===== src/rtl/gpr_bus_sequencer_pkg.sv =====
// Shared op-code and state encodings for the GPR bus sequencer.
// Also holds helpers that say which register indices an op reads or writes.
package gpr_bus_sequencer_pkg;

  typedef enum logic [1:0] {
    OP_LOAD_EXT  = 2'd0,
    OP_MOV       = 2'd1,
    OP_ALU_READ  = 2'd2,
    OP_STORE_EXT = 2'd3
  } op_e;

  typedef enum logic [1:0] {
    ST_IDLE    = 2'd0,
    ST_SETUP   = 2'd1,
    ST_STROBE  = 2'd2,
    ST_RELEASE = 2'd3
  } state_e;

  function automatic logic op_uses_dst(input op_e op);
    return (op == OP_LOAD_EXT) || (op == OP_MOV);
  endfunction

  function automatic logic op_uses_src(input op_e op);
    return op != OP_LOAD_EXT;
  endfunction

  function automatic logic op_uses_rhs(input op_e op);
    return op == OP_ALU_READ;
  endfunction

endpackage


===== src/rtl/gpr_bus_sequencer_onehot_decode.sv =====
// Register index to one-hot select, gated by en.
// valid reports whether the index names an existing register.
module gpr_bus_sequencer_onehot_decode #(
  parameter int NUM_REGS = 4,
  parameter int IDX_W    = 2
) (
  input  logic [IDX_W-1:0]    idx,
  input  logic                en,
  output logic [NUM_REGS-1:0] onehot,
  output logic                valid
);

  assign valid = int'(idx) < NUM_REGS;

  for (genvar gi = 0; gi < NUM_REGS; gi++) begin : g_sel
    assign onehot[gi] = en && valid && (int'(idx) == gi);
  end

endmodule


===== src/rtl/gpr_bus_sequencer.sv =====
// Four-phase register-transfer sequencer for the Main/LHS/RHS GPR buses.
// Every output is a register computed from the state being entered.
module gpr_bus_sequencer #(
  parameter int NUM_REGS = 4,
  parameter int IDX_W    = 2
) (
  input  logic                clk,
  input  logic                rst_n,
  input  logic                op_valid,
  output logic                op_ready,
  input  logic [1:0]          op_code,
  input  logic [IDX_W-1:0]    dst_idx,
  input  logic [IDX_W-1:0]    src_idx,
  input  logic [IDX_W-1:0]    rhs_idx,
  output logic [NUM_REGS-1:0] load,
  output logic [NUM_REGS-1:0] a_main_n,
  output logic [NUM_REGS-1:0] a_lhs_n,
  output logic [NUM_REGS-1:0] a_rhs_n,
  output logic                ext_drive_n,
  output logic                ext_capture,
  output logic                alu_capture,
  output logic                done,
  output logic                err
);

  import gpr_bus_sequencer_pkg::*;

  state_e              state_reg, state_next;
  op_e                 op_reg;
  logic [IDX_W-1:0]    dst_reg, src_reg, rhs_reg;

  logic                op_ready_reg, ext_drive_n_reg, ext_capture_reg, alu_capture_reg;
  logic                done_reg, err_reg;
  logic [NUM_REGS-1:0] load_reg, a_main_n_reg, a_lhs_n_reg, a_rhs_n_reg;

  logic                accept;
  op_e                 op_eff;
  logic [IDX_W-1:0]    dst_eff, src_eff, rhs_eff;
  logic                dst_ok, src_ok, rhs_ok, err_op, quiet;
  logic                drive_en, strobe_en;
  logic [NUM_REGS-1:0] dst_oh, src_oh, rhs_oh;

  // On the accept edge the operand registers are not yet loaded, so SETUP
  // outputs must be decoded straight from the request inputs.
  assign accept  = (state_reg == ST_IDLE) && op_valid;
  assign op_eff  = accept ? op_e'(op_code) : op_reg;
  assign dst_eff = accept ? dst_idx : dst_reg;
  assign src_eff = accept ? src_idx : src_reg;
  assign rhs_eff = accept ? rhs_idx : rhs_reg;

  always_comb begin
    state_next = state_reg;
    case (state_reg)
      ST_IDLE:    if (op_valid) state_next = ST_SETUP;
      ST_SETUP:   state_next = ST_STROBE;
      ST_STROBE:  state_next = ST_RELEASE;
      ST_RELEASE: state_next = ST_IDLE;
      default:    state_next = ST_IDLE;
    endcase
  end

  assign err_op    = (op_uses_dst(op_eff) && !dst_ok) ||
                     (op_uses_src(op_eff) && !src_ok) ||
                     (op_uses_rhs(op_eff) && !rhs_ok);
  // Bad indices and self-moves walk the FSM but never touch a bus.
  assign quiet     = err_op || ((op_eff == OP_MOV) && (src_eff == dst_eff));
  assign drive_en  = (state_next != ST_IDLE) && !quiet;
  assign strobe_en = (state_next == ST_STROBE) && !quiet;

  gpr_bus_sequencer_onehot_decode #(.NUM_REGS(NUM_REGS), .IDX_W(IDX_W)) u_dst_dec (
    .idx(dst_eff), .en(strobe_en && op_uses_dst(op_eff)), .onehot(dst_oh), .valid(dst_ok)
  );
  gpr_bus_sequencer_onehot_decode #(.NUM_REGS(NUM_REGS), .IDX_W(IDX_W)) u_src_dec (
    .idx(src_eff), .en(drive_en && op_uses_src(op_eff)), .onehot(src_oh), .valid(src_ok)
  );
  gpr_bus_sequencer_onehot_decode #(.NUM_REGS(NUM_REGS), .IDX_W(IDX_W)) u_rhs_dec (
    .idx(rhs_eff), .en(drive_en && op_uses_rhs(op_eff)), .onehot(rhs_oh), .valid(rhs_ok)
  );

  always_ff @(posedge clk or negedge rst_n) begin
    if (!rst_n) begin
      state_reg       <= ST_IDLE;
      op_reg          <= OP_LOAD_EXT;
      dst_reg         <= '0;
      src_reg         <= '0;
      rhs_reg         <= '0;
      op_ready_reg    <= 1'b1;
      load_reg        <= '0;
      a_main_n_reg    <= '1;
      a_lhs_n_reg     <= '1;
      a_rhs_n_reg     <= '1;
      ext_drive_n_reg <= 1'b1;
      ext_capture_reg <= 1'b0;
      alu_capture_reg <= 1'b0;
      done_reg        <= 1'b0;
      err_reg         <= 1'b0;
    end else begin
      state_reg <= state_next;
      if (accept) begin
        op_reg  <= op_e'(op_code);
        dst_reg <= dst_idx;
        src_reg <= src_idx;
        rhs_reg <= rhs_idx;
      end
      op_ready_reg    <= state_next == ST_IDLE;
      load_reg        <= dst_oh;
      a_main_n_reg    <= ~(src_oh & {NUM_REGS{(op_eff == OP_MOV) || (op_eff == OP_STORE_EXT)}});
      a_lhs_n_reg     <= ~(src_oh & {NUM_REGS{op_eff == OP_ALU_READ}});
      a_rhs_n_reg     <= ~rhs_oh;
      ext_drive_n_reg <= !(drive_en && (op_eff == OP_LOAD_EXT));
      ext_capture_reg <= strobe_en && (op_eff == OP_STORE_EXT);
      alu_capture_reg <= strobe_en && (op_eff == OP_ALU_READ);
      done_reg        <= state_next == ST_RELEASE;
      err_reg         <= (state_next == ST_RELEASE) && err_op;
    end
  end

  assign op_ready    = op_ready_reg;
  assign load        = load_reg;
  assign a_main_n    = a_main_n_reg;
  assign a_lhs_n     = a_lhs_n_reg;
  assign a_rhs_n     = a_rhs_n_reg;
  assign ext_drive_n = ext_drive_n_reg;
  assign ext_capture = ext_capture_reg;
  assign alu_capture = alu_capture_reg;
  assign done        = done_reg;
  assign err         = err_reg;

endmodule


===== config.mk =====
export PLATFORM = ihp-sg13g2
export DESIGN_NAME = gpr_bus_sequencer
export DESIGN_NICKNAME = d
export VERILOG_FILES = /design/src/rtl/gpr_bus_sequencer_pkg.sv /design/src/rtl/gpr_bus_sequencer_onehot_decode.sv /design/src/rtl/gpr_bus_sequencer.sv
export SDC_FILE = /design/constraint.sdc
export NUM_CORES = 1
export LEC_CHECK = 0
export BUFFER_PORTS_ARGS = -buffer_cell sg13g2_buf_2
export CAP_MARGIN = 30
export CORE_MARGIN = 24
export CORE_UTILIZATION = 45
export CTS_BUF_LIST = sg13g2_buf_4
export CTS_CLUSTER_SIZE = 5
export DETAILED_ROUTE_END_ITERATION = 6
export GPL_TIMING_DRIVEN = 0
export PLACE_DENSITY = 0.76
export SYNTH_ARGS = -nofsm -noshare
export SYNTH_HDL_FRONTEND = slang
export SYNTH_SLANG_ARGS = --single-unit

===== constraint.sdc =====
create_clock -name clk -period 1.5 [get_ports clk]
set_input_delay 0.15 -clock clk [delete_from_list [all_inputs] [get_ports clk]]
set_output_delay 0.15 -clock clk [all_outputs]
set_load 0.005 [all_outputs]

* After elaboration in Yosys (flattened, before gate mapping)
Index checks and enable logic that the tools add are counted.
Operators by class: shift operators 0, bitwise operators 5, add/subtract/negate cells 0, muxes and demuxes 6, reductions and logical operators 34, multiply operators 0, divide/modulo/power cells 0, equality and inequality tests 18, magnitude comparators 0
Operators with widths (count):
- 2-bit == test, second input constant | 12
- 1-bit logical AND | 22
- 2-bit zero test | 6
- 4-bit inverter | 3
- 2-bit by 1-bit == test with 1-bit output, second input constant | 5
- 2-bit 2-to-1 mux | 5
- 4-bit AND | 2
- 2-bit one-hot mux with 4 select lines | 1
- 2-bit nonzero test | 2
- 2-bit == test | 1
- 1-bit zero test | 2
- 1-bit logical OR | 2
Storage, ports and cells: logic and storage cells 77, output and inout bits 22, memories kept 0, latch bits 0, bits in read-only memories 0, flip-flop bits (word level) 31, bits of input ports 11, RAM bits 0

* Longest topological paths before layout
Gate-level depths: netlist (run 1).
word-level depth 11, gate-level depth with buffers 7, gate-level depth less buffers 5

* Modules after synthesis
From an unflattened synthesis (run 1), not the netlist that was laid out.
Second synthesis, totals: cell total of the unflattened synthesis 145, area, all modules 2746.9 µm²
Modules (own cells, without submodules):
- gpr_bus_sequencer | cells each 121, instances 1, area an instance 2474.8 µm², sequential area each 1567.6 µm²
- gpr_bus_sequencer_onehot_decode | cells each 8, instances 3, area an instance 90.7 µm², sequential area each 0.0 µm²

* Worst setup path before layout (run 1)
Ideal clock, no wire load.
path type reg-to-reg, start register state_reg[1], end register a_rhs_n_reg[0] (netlist: a_rhs_n[0]), library setup time 0.121 ns, data arrival time 0.955 ns, buffers on the path 2, cell stages (with the launch flop) 7, setup slack 0.424 ns, period minus slack after synthesis 1.076 ns, required time 1.379 ns, cells stage by stage dfrbpq_1 -> buf_16 -> or2_1 -> buf_4 -> or4_1 -> a22oi_1 -> and4_1
Between the ends: longest elaborated chain between the ends 10, elaborated cells on any way between the ends 22, those cells by class eq/ne (6); mux (6); bitwise (1); reduce/logical (9)
Ends and longest elaborated chain:
- start, declared | line gpr_bus_sequencer.sv:28 | state_e state_reg, state_next;
- start signal, assigned | line gpr_bus_sequencer.sv:98 | state_reg <= state_next;
- 2-bit zero test | line gpr_bus_sequencer.sv:45, gpr_bus_sequencer.sv:53
- 1-bit logical AND | line gpr_bus_sequencer.sv:45 | assign accept = (state_reg == ST_IDLE) && op_valid;
- 2-bit 2-to-1 mux
- 2-bit by 1-bit == test with 1-bit output or 2-bit == test (tied branches) | line gpr_bus_sequencer.sv:66 | assign quiet = err_op || ((op_eff == OP_MOV) && (src_eff == dst_eff));
- 1-bit logical AND | line gpr_bus_sequencer.sv:66
- 1-bit zero test | line gpr_bus_sequencer.sv:67 | assign drive_en = (state_next != ST_IDLE) && !quiet;
- 1-bit logical AND | line gpr_bus_sequencer.sv:67
- 1-bit logical AND | line gpr_bus_sequencer.sv:77 | .idx(rhs_eff), .en(drive_en && op_uses_rhs(op_eff)), .onehot(rhs_oh), .valid(rhs_ok)
- 1-bit logical AND * | line gpr_bus_sequencer_onehot_decode.sv:16 | assign onehot[gi] = en && valid && (int'(idx) == gi);
- 4-bit inverter * | line gpr_bus_sequencer.sv:109 | a_rhs_n_reg <= ~rhs_oh;
- end signal, assigned | line gpr_bus_sequencer.sv:109
- end, declared | line gpr_bus_sequencer.sv:34 | logic [NUM_REGS-1:0] load_reg, a_main_n_reg, a_lhs_n_reg, a_rhs_n_reg;
Every way passes the cells marked *; elsewhere a longest branch is shown, timed or not.

* Worst setup path in the final report (run 1)
Same ends and word-level chain as after synthesis.

==> impl_metrics.yaml, run 1 <==
pwr:
  power_density_nw_per_um2: 889
  vdd_drop_max_v: 0.00982
  power.leakage_nw: 165
grt:
  antenna_found_initial: 0
  grt_pass1_wl_um: 7830
  grt_overflow_total: 0
  grt_pass1_vias: 1186
  grt_usage: 0.0470
  grt_max_degree: 9
clock_tree:
  clk_latency_ns: 0.22
  cts_buffers: 9
  cts_root_buffer: "buf_4"
  cts_tree: "done"
  clockBufferDepth: 2
  clkTransAtPathRegs_ns: 0.04
  clkSinkCount: 31
  htree_levels: 3
worst_setup_path:
  startpoint_type: "register"
  crit_path_frequent_cell: "buf_2"
  crit_path_top_delay_cell: "dfrbpq_1"
  setup.worst_path.class: "reg -> reg"
  worstPathRequired_ns: 1.59
  r2r-end: "a_rhs_n[0]$_DFF_PN1_"
  reg2reg_depth: 9
  cpPeakStageDelay_ns: 0.20
  critical_path_buf_inv_count: 5
  r2r_slack_ns: 0.09
  endpoint_kind: "register"
  cp_top_family: "buffers and inverters"
  cp.arrival_ns: 1.51
  cp_max_fo: 8
  reg2reg_from: "state_reg[1]$_DFF_PN0_"
  path_cells: "buf_16 > buf_1 > or2_1 > buf_4 > buf_2 > or4_1 > a22oi_1 > buf_2 > and4_1"
floorplan:
  start_util: 0.483
  rows: 19
  die_area_um2: 15600
  pin_count: 33
  die_w_um: 125
  core-area_um2: 5520
  n_tap_cell: 0
  die_h_um: 125
cells_and_area:
  antenna_cells: 0
  area_delta_synth_final_pct: 18.5
  fin_nets: 216
  final_common_cell: "buf_2"
  layout-drive-gt1-share: 0.230
  fin_cells: 204
  mostFrequentLayoutCells: "buf_2 (33), dfrbpq_1 (31), inv_1 (24), a21oi_1 (14)"
logic_synthesis:
  syn_area_um2: 2660
  syn_area_per_cell_um2: 17.4
  synth-seq-cells: 31
  synth_nets: 164
  netlist_top_cells_area: "dfrbpq_1 (57%), a21oi_1 (4.8%), inv_1 (4.7%)"
  ys_warn_count: 1
  synthCells: 153
  ys_seq_area_frac: 0.570
  synth_top_area_cell: "dfrbpq_1"
  yosys.cell_types.count: 28
  synth.top_cell.area_share: 0.570
sta:
  drv_slew: 0
  fin_crit_sh: 0.941
  setup_viol_count_final: 0
  period_needed_ns: 1.41
  worst_hold_slack_ns: 0.141
  max_freq_mhz: 708
  max_slew_margin: 0.900
  rsz0062_at_grt: "false"
  hold_viol: 0
  worst_pin_slew_ns: 0.251
  finClkSkew_ns: 0.00494
  drv_fanout: 0
route:
  drtIter0Drc: 98
  ant_nets: 0
  drcViolationCount: 0
  via_per_inst: 5.85
  via_count: 1193
  routedWlPerCell_um: 25.2
  drt_wl_total_um: 5130
  firstDrtPassIters: 4
worst_hold_path:
  whs_path_depth: 2
  hold_start: "dst_idx[1]"
  min_path_type: "in -> reg"
  whs_endpoint: "dst_reg[1]$_DFF_PN0_"
placement:
  hpwl_um: 3900
  dp_cells: 193
  place.gp.congestion: 0.483
  io_buffer_count: 31
job:
  maxCapViolCount: 0
outcome:
  status: "completed"
-- what timing repair did --
item,4_1_cts,5_1_grt
pin swaps,1,0
setup buffers,1,0
endpoints found under the setup margin,2,4
hold buffers,0,0
resized for setup,0,1
-- cell families (layout without fill, tap and decap cells) --
logic type             Yosys count  count (layout)  synth area share
multiplexers                     3               3            0.0204
flip-flops                      31              31             0.570
buffers and inverters           28              79            0.0777
AND/OR/NAND/NOR                 60              60             0.219
AO/OA/AOI/OAI                   28              28            0.0987
XOR/XNOR                         2               2            0.0109
other                            1               1           0.00272
-- worst max-delay path by stage --
stage                                      start              endpoint  slack, ns  depth (start not counted)
after floorplan           state_reg[1]$_DFF_PN0_  a_rhs_n[0]$_DFF_PN1_       0.42                          6
after global placement    state_reg[1]$_DFF_PN0_  a_rhs_n[0]$_DFF_PN1_       0.32                          6
after detailed placement  state_reg[1]$_DFF_PN0_  a_rhs_n[2]$_DFF_PN1_      -0.02                          8
after CTS                 state_reg[1]$_DFF_PN0_  a_rhs_n[0]$_DFF_PN1_       0.05                          9
after global routing      state_reg[1]$_DFF_PN0_  a_rhs_n[0]$_DFF_PN1_       0.02                          9
final                     state_reg[1]$_DFF_PN0_  a_rhs_n[0]$_DFF_PN1_       0.09                          9
-- area by class of cell --
| class | instances | area, um2 |
|---|---|---|
| Buffer | 4 | 74.4 |
| Clock buffer | 9 | 131 |
| Clock inverter | 1 | 5.44 |
| Fill cell | 301 | 2360 |
| Inverter | 24 | 132 |
| Multi-Input combinational cell | 93 | 931 |
| Sequential cell | 31 | 1520 |
| Tie cell | 1 | 7.26 |
| Timing Repair Buffer | 41 | 357 |
-- metal layers --
metal   up-vias  global-route usage  wire, um
Metal2      515               0.133      3030
Metal3       36              0.0631      1930
Metal5        -                   0         0
Metal4        0                   0       180
Metal1      642                   -         -
-- stage by stage --
step	setup slack [ns]	cell area (um2)	TNS (ns)	power [mW]	utilization
detailed placement	-0.0154	3010	-0.0294	2.39	0.546
CTS	0.0533	3160	0	2.82	0.572
floorplan	0.424	2660	0	2.11	-
finish	0.0880	3160	0	2.81	0.572
global placement	0.323	2940	0	2.34	0.534
global route	0.0165	3160	0	2.96	0.572
-- where the power goes --
part	internal (mW)	total [mW]	switching, mW
Combinational	0.376	0.800	0.424
Clock	0.221	0.408	0.187
Sequential	1.48	1.60	0.120
-- cell usage after synthesis (all sizes together) --
cell / count
dfrbpq: 31
nand3: 9
mux2: 3
nand2: 9
and2: 3
inv: 24
a22oi: 3
buf: 4
o21ai: 10
nand2b: 6
nor2b: 5
and4: 2
or4: 1
xnor2: 2
nor4: 5
nand3b: 3
nand4: 4
or2: 2
nor2: 5
a21oi: 14
and3: 4
tielo: 1
nor3: 2
a21o: 1
No activity file was read; power rests on OpenSTA's default activity.
==> run 2: changes to the inputs <==
--- a/config.mk
+++ b/config.mk
@@ -13,7 +13,8 @@
 export CTS_CLUSTER_SIZE = 5
 export DETAILED_ROUTE_END_ITERATION = 6
 export GPL_TIMING_DRIVEN = 0
-export PLACE_DENSITY = 0.76
+export PLACE_DENSITY = 0.75
 export SYNTH_ARGS = -nofsm -noshare
 export SYNTH_HDL_FRONTEND = slang
+export SYNTH_HIERARCHICAL = 1
 export SYNTH_SLANG_ARGS = --single-unit
==> constraint.sdc (replaced) <==
create_clock -name clk -period 1.4 [get_ports clk]
set_input_delay 0.14 -clock clk [delete_from_list [all_inputs] [get_ports clk]]
set_output_delay 0.14 -clock clk [all_outputs]
set_load 0.005 [all_outputs]
==> run 2 against run 1 <==
Compared with the run above:
- register-to-register slack is essentially flat
- fmax up 8.1%
- setup slack better by 0.0057 ns
- die area rose by 1.9%
- clock power grew 4%
- critical path depth down 3
- clock skew shrank 0.0011 ns
- synthesized area increased by 3.1%
- global-route usage shrank 0.43 points
- largest cell class unchanged
- highest routed layer unchanged
==> impl_metrics.yaml, run 2 <==
cells_and_area:
  antenna_cells: 0
  area_delta_synth_final_pct: 16.9
  layout-drive-gt1-share: 0.344
  fin_nets: 205
  multi_input_area_um2: 943
  mostFrequentLayoutCells: "dfrbpq_1 (32), buf_2 (32), inv_1 (17), and2_1 (11), buf_4 (10)"
  fillers: 344
  ff_latch_area_um2: 1570
  finalCoreUtilization: 0.546
route:
  via_count: 1070
  metal2_length_um: 2780
  firstDrtPassIters: 4
  routedWlPerCell_um: 23.9
  drtIter0Drc: 40
  wl_metal4_um: 76
  drcViolationCount: 0
  via_per_inst: 5.57
  drt_wl_total_um: 4590
  wl_metal3_um: 1740
  ant_nets: 0
logic_synthesis:
  syn_area_per_cell_um2: 18.9
  synth.top_cell.area_share: 0.571
  ys_warn_count: 6
  yosys.cell_types.count: 31
  synthCells: 145
  ys_top_cells_by_count: "dfrbpq_1 (32), inv_1 (17), and2_1 (11)"
  syn_area_um2: 2750
  ys_seq_area_frac: 0.571
  synth_mux_area_frac: 0.0575
  synthSimpleGateAreaFrac: 0.221
  synth_nets: 156
  synth_top_area_cell: "dfrbpq_1"
  netlist_top_cells_area: "dfrbpq_1 (57%), mux2_2 (5.1%), and2_1 (3.6%)"
  synth_comb_area_leader: "simple AND/OR/NAND/NOR gates"
  synth_compound_area_frac: 0.0442
  yosys.area_share.xor_xnor: 0.0211
  synth_flop_cell: "dfrbpq_1"
  synth.most_common_cell: "dfrbpq_1"
  synth-seq-cells: 32
worst_setup_path:
  reg2reg_depth: 6
  setup.worst_path.class: "reg -> reg"
  r2r_slack_ns: 0.09
  r2r-end: "a_rhs_n[0]$_DFF_PN1_"
  cp.arrival_ns: 1.39
  reg2reg_from: "state_reg[1]$_DFF_PN0_"
  worstPathRequired_ns: 1.48
  startpoint_type: "register"
  endpoint_kind: "register"
  cp_max_fo: 7
placement:
  io_buffer_count: 31
  hpwl_um: 3660
  dp_slack_ns: 0.0592
  place.gp.congestion: 0.499
floorplan:
  die_w_um: 126
  core-area_um2: 5880
  rows: 20
  die_area_um2: 15900
  pin_count: 33
  n_tap_cell: 0
  die_h_um: 126
  start_util: 0.467
sta:
  worst_pin_slew_ns: 0.223
  finalSetupTns_ns: 0
  drv_slew: 0
  max_freq_mhz: 766
  drv_fanout: 0
  period_needed_ns: 1.31
  fin_crit_sh: 0.933
  finClkSkew_ns: 0.00389
  max_slew_margin: 0.911
  setup_viol_count_final: 0
  hold_viol: 0
  rsz0062_at_grt: "false"
  layout_setup_ws_ns: 0.0937
clock_tree:
  clk_latency_ns: 0.21
  clkTransAtPathRegs_ns: 0.04
  cts_buffers: 9
  cts_root_buffer: "buf_4"
  htree_levels: 3
  clockBufferDepth: 2
  clkSinkCount: 32
  cts_tree: "done"
grt:
  grt_pass1_wl_um: 7230
  antenna_found_initial: 0
  grt_pass1_vias: 1128
  grt_usage: 0.0427
  grt_overflow_total: 0
  grt_max_degree: 9
pwr:
  power.leakage_nw: 181
  vdd_drop_max_v: 0.00431
  power_density_nw_per_um2: 896
outcome:
  status: "completed"
worst_hold_path:
  hold_start: "op_valid"
  whs_endpoint: "op_reg[1]$_DFF_PN0_"
  whs_path_depth: 3
  min_path_type: "in -> reg"
job:
  maxCapViolCount: 0
-- run 2: power breakdown --
group          total [mW]  switching, mW  internal (mW)
clock network       0.425          0.191          0.234
logic               0.798          0.435          0.363
registers            1.65         0.0960           1.56
-- run 2: cell families (layout without fill, tap and decap cells) --
logic type	count (synthesis)	count (layout)
AOI/OAI and AO/OA	13	13
and+or+nand+nor	56	56
xor gates and xnor gates	4	4
DFF	32	32
buffers and inverters	29	76
muxes	8	8
other	3	3
-- run 2: worst max-delay path, stage by stage (launching register included) --
cell	delay [ns]
dfrbpq_1	0.24
nor2_2	0.18
nand2_1	0.16
mux2_1	0.23
and4_1	0.23
inv_2	0.06
nor3_2	0.08
-- run 2: through the flow --
| step | instances | hold WS [ns] | total power, mW | instance area, um2 |
|---|---|---|---|---|
| after floorplan | 145 | 0.237 | 2.22 | 2750 |
| after global placement | 176 | 0.335 | 2.40 | 3030 |
| after detailed placement | 183 | 0.337 | 2.45 | 3080 |
| after CTS | 192 | 0.135 | 2.88 | 3210 |
| after global routing | 192 | 0.140 | 3.02 | 3210 |
| final | 192 | 0.137 | 2.88 | 3210 |
-- run 2: worst max path at each step --
stage	startpoint	endpoint	slack, ns	cells after the start
after CTS	state_reg[1]$_DFF_PN0_	a_main_n[1]$_DFF_PN1_	0.05	8
after global placement	state_reg[1]$_DFF_PN0_	a_lhs_n[1]$_DFF_PN1_	0.15	7
final	state_reg[1]$_DFF_PN0_	a_rhs_n[0]$_DFF_PN1_	0.09	6
after global routing	state_reg[1]$_DFF_PN0_	a_rhs_n[2]$_DFF_PN1_	0.01	6
after floorplan	state_reg[1]$_DFF_PN0_	a_lhs_n[1]$_DFF_PN1_	0.26	7
after detailed placement	op_valid	a_main_n[1]$_DFF_PN1_	0.06	9
-- run 2: final cells by class --
class / count / share of cell area
plain buffers: 5 / 0.0186
repair buffers: 38 / 0.104
multi-input cells: 81 / 0.294
tie cells: 3 / 0.00678
flip-flops and latches: 32 / 0.488
inverters: 24 / 0.0480
clock buffers: 9 / 0.0407
-- run 2: timing repair --
item / 4_1_cts / 5_1_grt
endpoints found under the setup margin: 0 / 4
hold buffers: 0 / 0
resized for setup: 0 / 1
setup buffers: 0 / 0
hold endpoints to repair: 0 / 0
-- run 2: routing by layer --
metal,GRT usage,part of all wire,vias up
Metal1,-,-,590
Metal2,0.121,0.60,468
Metal3,0.0575,0.38,12
Metal4,0,0.017,0
Metal5,0,0,-
==> run 3: changes to the inputs <==
--- a/config.mk
+++ b/config.mk
@@ -7,9 +7,8 @@
 export LEC_CHECK = 0
 export BUFFER_PORTS_ARGS = -buffer_cell sg13g2_buf_2
 export CAP_MARGIN = 30
-export CORE_MARGIN = 24
 export CORE_UTILIZATION = 45
-export CTS_BUF_LIST = sg13g2_buf_4
+export CTS_BUF_LIST = sg13g2_buf_8
 export CTS_CLUSTER_SIZE = 5
 export DETAILED_ROUTE_END_ITERATION = 6
 export GPL_TIMING_DRIVEN = 0
==> run 3 against run 2 <==
Compared with the run above:
- combinational power up 5.9%
- largest power group unchanged
- sequential share of layout area is 1.8 points lower
- via count up 3.8%
- clock power is 65% higher
- sequential power hardly changed
==> impl_metrics.yaml, run 3 (synthesis results as in run 2) <==
outcome:
  status: "completed"
floorplan:
  start_util: 0.467
  core-area_um2: 5880
  die_area_um2: 12800
  rows: 20
  n_tap_cell: 0
  die_h_um: 113
  pin_count: 33
  die_w_um: 113
pwr:
  p_comb_frac: 0.264
  vdd_drop_max_v: 0.00464
  power.internal_mw: 2.43
  p_sw_mw: 0.768
  power_density_nw_per_um2: 961
  power.leakage_nw: 182
  clockPowerShare: 0.219
  switching_share: 0.240
  p_seq_frac: 0.517
worst_setup_path:
  worstPathRequired_ns: 1.45
  startpoint_type: "register"
  startpoint: "state_reg[1]$_DFF_PN0_"
  r2r-end: "a_lhs_n[1]$_DFF_PN1_"
  critical_path_buf_inv_count: 3
  cp_top_family: "simple AND/OR/NAND/NOR gates"
  crit_path_top_delay_cell: "mux2_2"
  cp_max_fo: 8
  cp.arrival_ns: 1.36
  endpoint_kind: "register"
  reg2reg_depth: 8
  r2r_slack_ns: 0.09
  cpPeakStageDelay_ns: 0.25
  path_cells: "or2_1 > buf_4 > nor2_2 > buf_2 > mux2_2 > inv_4 > and3_1 > and2_1"
  setup.worst_path.class: "reg -> reg"
  reg2reg_from: "state_reg[1]$_DFF_PN0_"
route:
  routedWlPerCell_um: 22.8
  via_count: 1111
  ant_nets: 0
  wl_metal3_um: 1660
  drtIter0Drc: 79
  wl_metal4_um: 141
  firstDrtPassIters: 4
  via_per_inst: 5.70
  metal2_length_um: 2650
  drcViolationCount: 0
  drt_wl_total_um: 4450
grt:
  grt_usage: 0.0510
  grt_pass1_wl_um: 7130
  antenna_found_initial: 0
  grt_pass1_vias: 1158
  grt_overflow_total: 0
  grt_max_degree: 9
sta:
  period_needed_ns: 1.31
  finalSetupTns_ns: 0
  drv_fanout: 0
  finClkSkew_ns: 0.00174
  hold_viol: 0
  setup_viol_count_final: 0
  worst_pin_slew_ns: 0.219
  drv_slew: 0
  fin_crit_sh: 0.934
  rsz0062_at_grt: "false"
  max_freq_mhz: 765
  max_slew_margin: 0.913
job:
  maxCapViolCount: 0
cells_and_area:
  area_delta_synth_final_pct: 21.3
  layout-drive-gt1-share: 0.344
  fin_nets: 208
  mostFrequentLayoutCells: "dfrbpq_1 (32), buf_2 (32), inv_1 (17)"
  antenna_cells: 0
  finalCoreUtilization: 0.567
  fillers: 302
clock_tree:
  clkSinkCount: 32
  cts_buffers: 9
  cts_root_buffer: "buf_8"
  clk_latency_ns: 0.16
  clockBufferDepth: 2
  cts_tree: "done"
  htree_levels: 3
  clkTransAtPathRegs_ns: 0.02
  postCtsHoldBufs: 0
placement:
  hpwl_um: 3390
  place.gp.congestion: 0.455
  io_buffer_count: 31
worst_hold_path:
  whs_endpoint: "op_reg[1]$_DFF_PN0_"
  whs_path_depth: 3
  min_path_type: "in -> reg"
  hold_start: "op_valid"
==> run 3: cell count changes in the layout (fill, tap and decap cells not counted) <==
cell	change
buf_1	+2
buf_4	-9
buf_8	+10
==> run 3: area by class of cell <==
class	instances	area [um2]	share of cell area
Inverter	24	154	0.0463
Buffer	5	59.9	0.0180
Clock buffer	9	212	0.0637
Multi-Input combinational cell	81	943	0.283
Sequential cell	32	1570	0.471
Timing Repair Buffer	41	372	0.112
Tie cell	3	21.8	0.00654
==> run 3: worst register-to-register path, delay by kind of cell, from the launching register on <==
kind / cells / stage delay (ns)
simple gates: 4 / 0.42
buf+inv: 3 / 0.30
flops: 1 / 0.23
mux: 1 / 0.25
==> run 3: metal layers <==
metal,vias up,GRT usage,share of wire
Metal1,601,-,-
Metal2,477,0.149,0.60
Metal3,33,0.0656,0.37
Metal4,0,0,0.032
Metal5,-,0,0
==> run 3: metrics by stage <==
step,instances,total power [mW],setup WS (ns),instance area (um2),hold WS (ns)
after floorplan,145,2.22,0.263,2750,0.237
after global placement,176,2.40,0.150,3030,0.335
after detailed placement,183,2.44,0.0309,3080,0.343
after CTS,192,3.15,0.0340,3290,0.193
after global routing,195,3.36,0.0107,3330,0.205
final,195,3.20,0.0927,3330,0.190
==> run 3: timing repair <==
| item | in CTS | in global routing |
|---|---|---|
| hold endpoints to repair | 0 | 0 |
| setup endpoints to repair | 0 | 6 |
| resized for setup | 0 | 1 |
| setup buffers | 0 | 3 |
==> run 3: worst max path at each step <==
| stage | to | slack [ns] | depth (start not counted) |
|---|---|---|---|
| 2_1_floorplan | a_lhs_n[1]$_DFF_PN1_ | 0.26 | 7 |
| 3_3_place_gp | a_lhs_n[1]$_DFF_PN1_ | 0.15 | 7 |
| 3_5_place_dp | a_lhs_n[1]$_DFF_PN1_ | 0.03 | 9 |
| 4_1_cts | a_lhs_n[1]$_DFF_PN1_ | 0.03 | 8 |
| 5_1_grt | a_lhs_n[1]$_DFF_PN1_ | 0.01 | 8 |
| 6_report | a_lhs_n[1]$_DFF_PN1_ | 0.09 | 8 |
==> run 3: power groups by stage <==
stage          Clock, mW  Combinational [mW]  Sequential, mW
2_1_floorplan          0               0.576            1.64
3_3_place_gp           0               0.742            1.66
3_5_place_dp           0               0.778            1.67
4_1_cts            0.711               0.784            1.66
5_1_grt            0.753               0.933            1.68
6_report           0.701               0.845            1.66
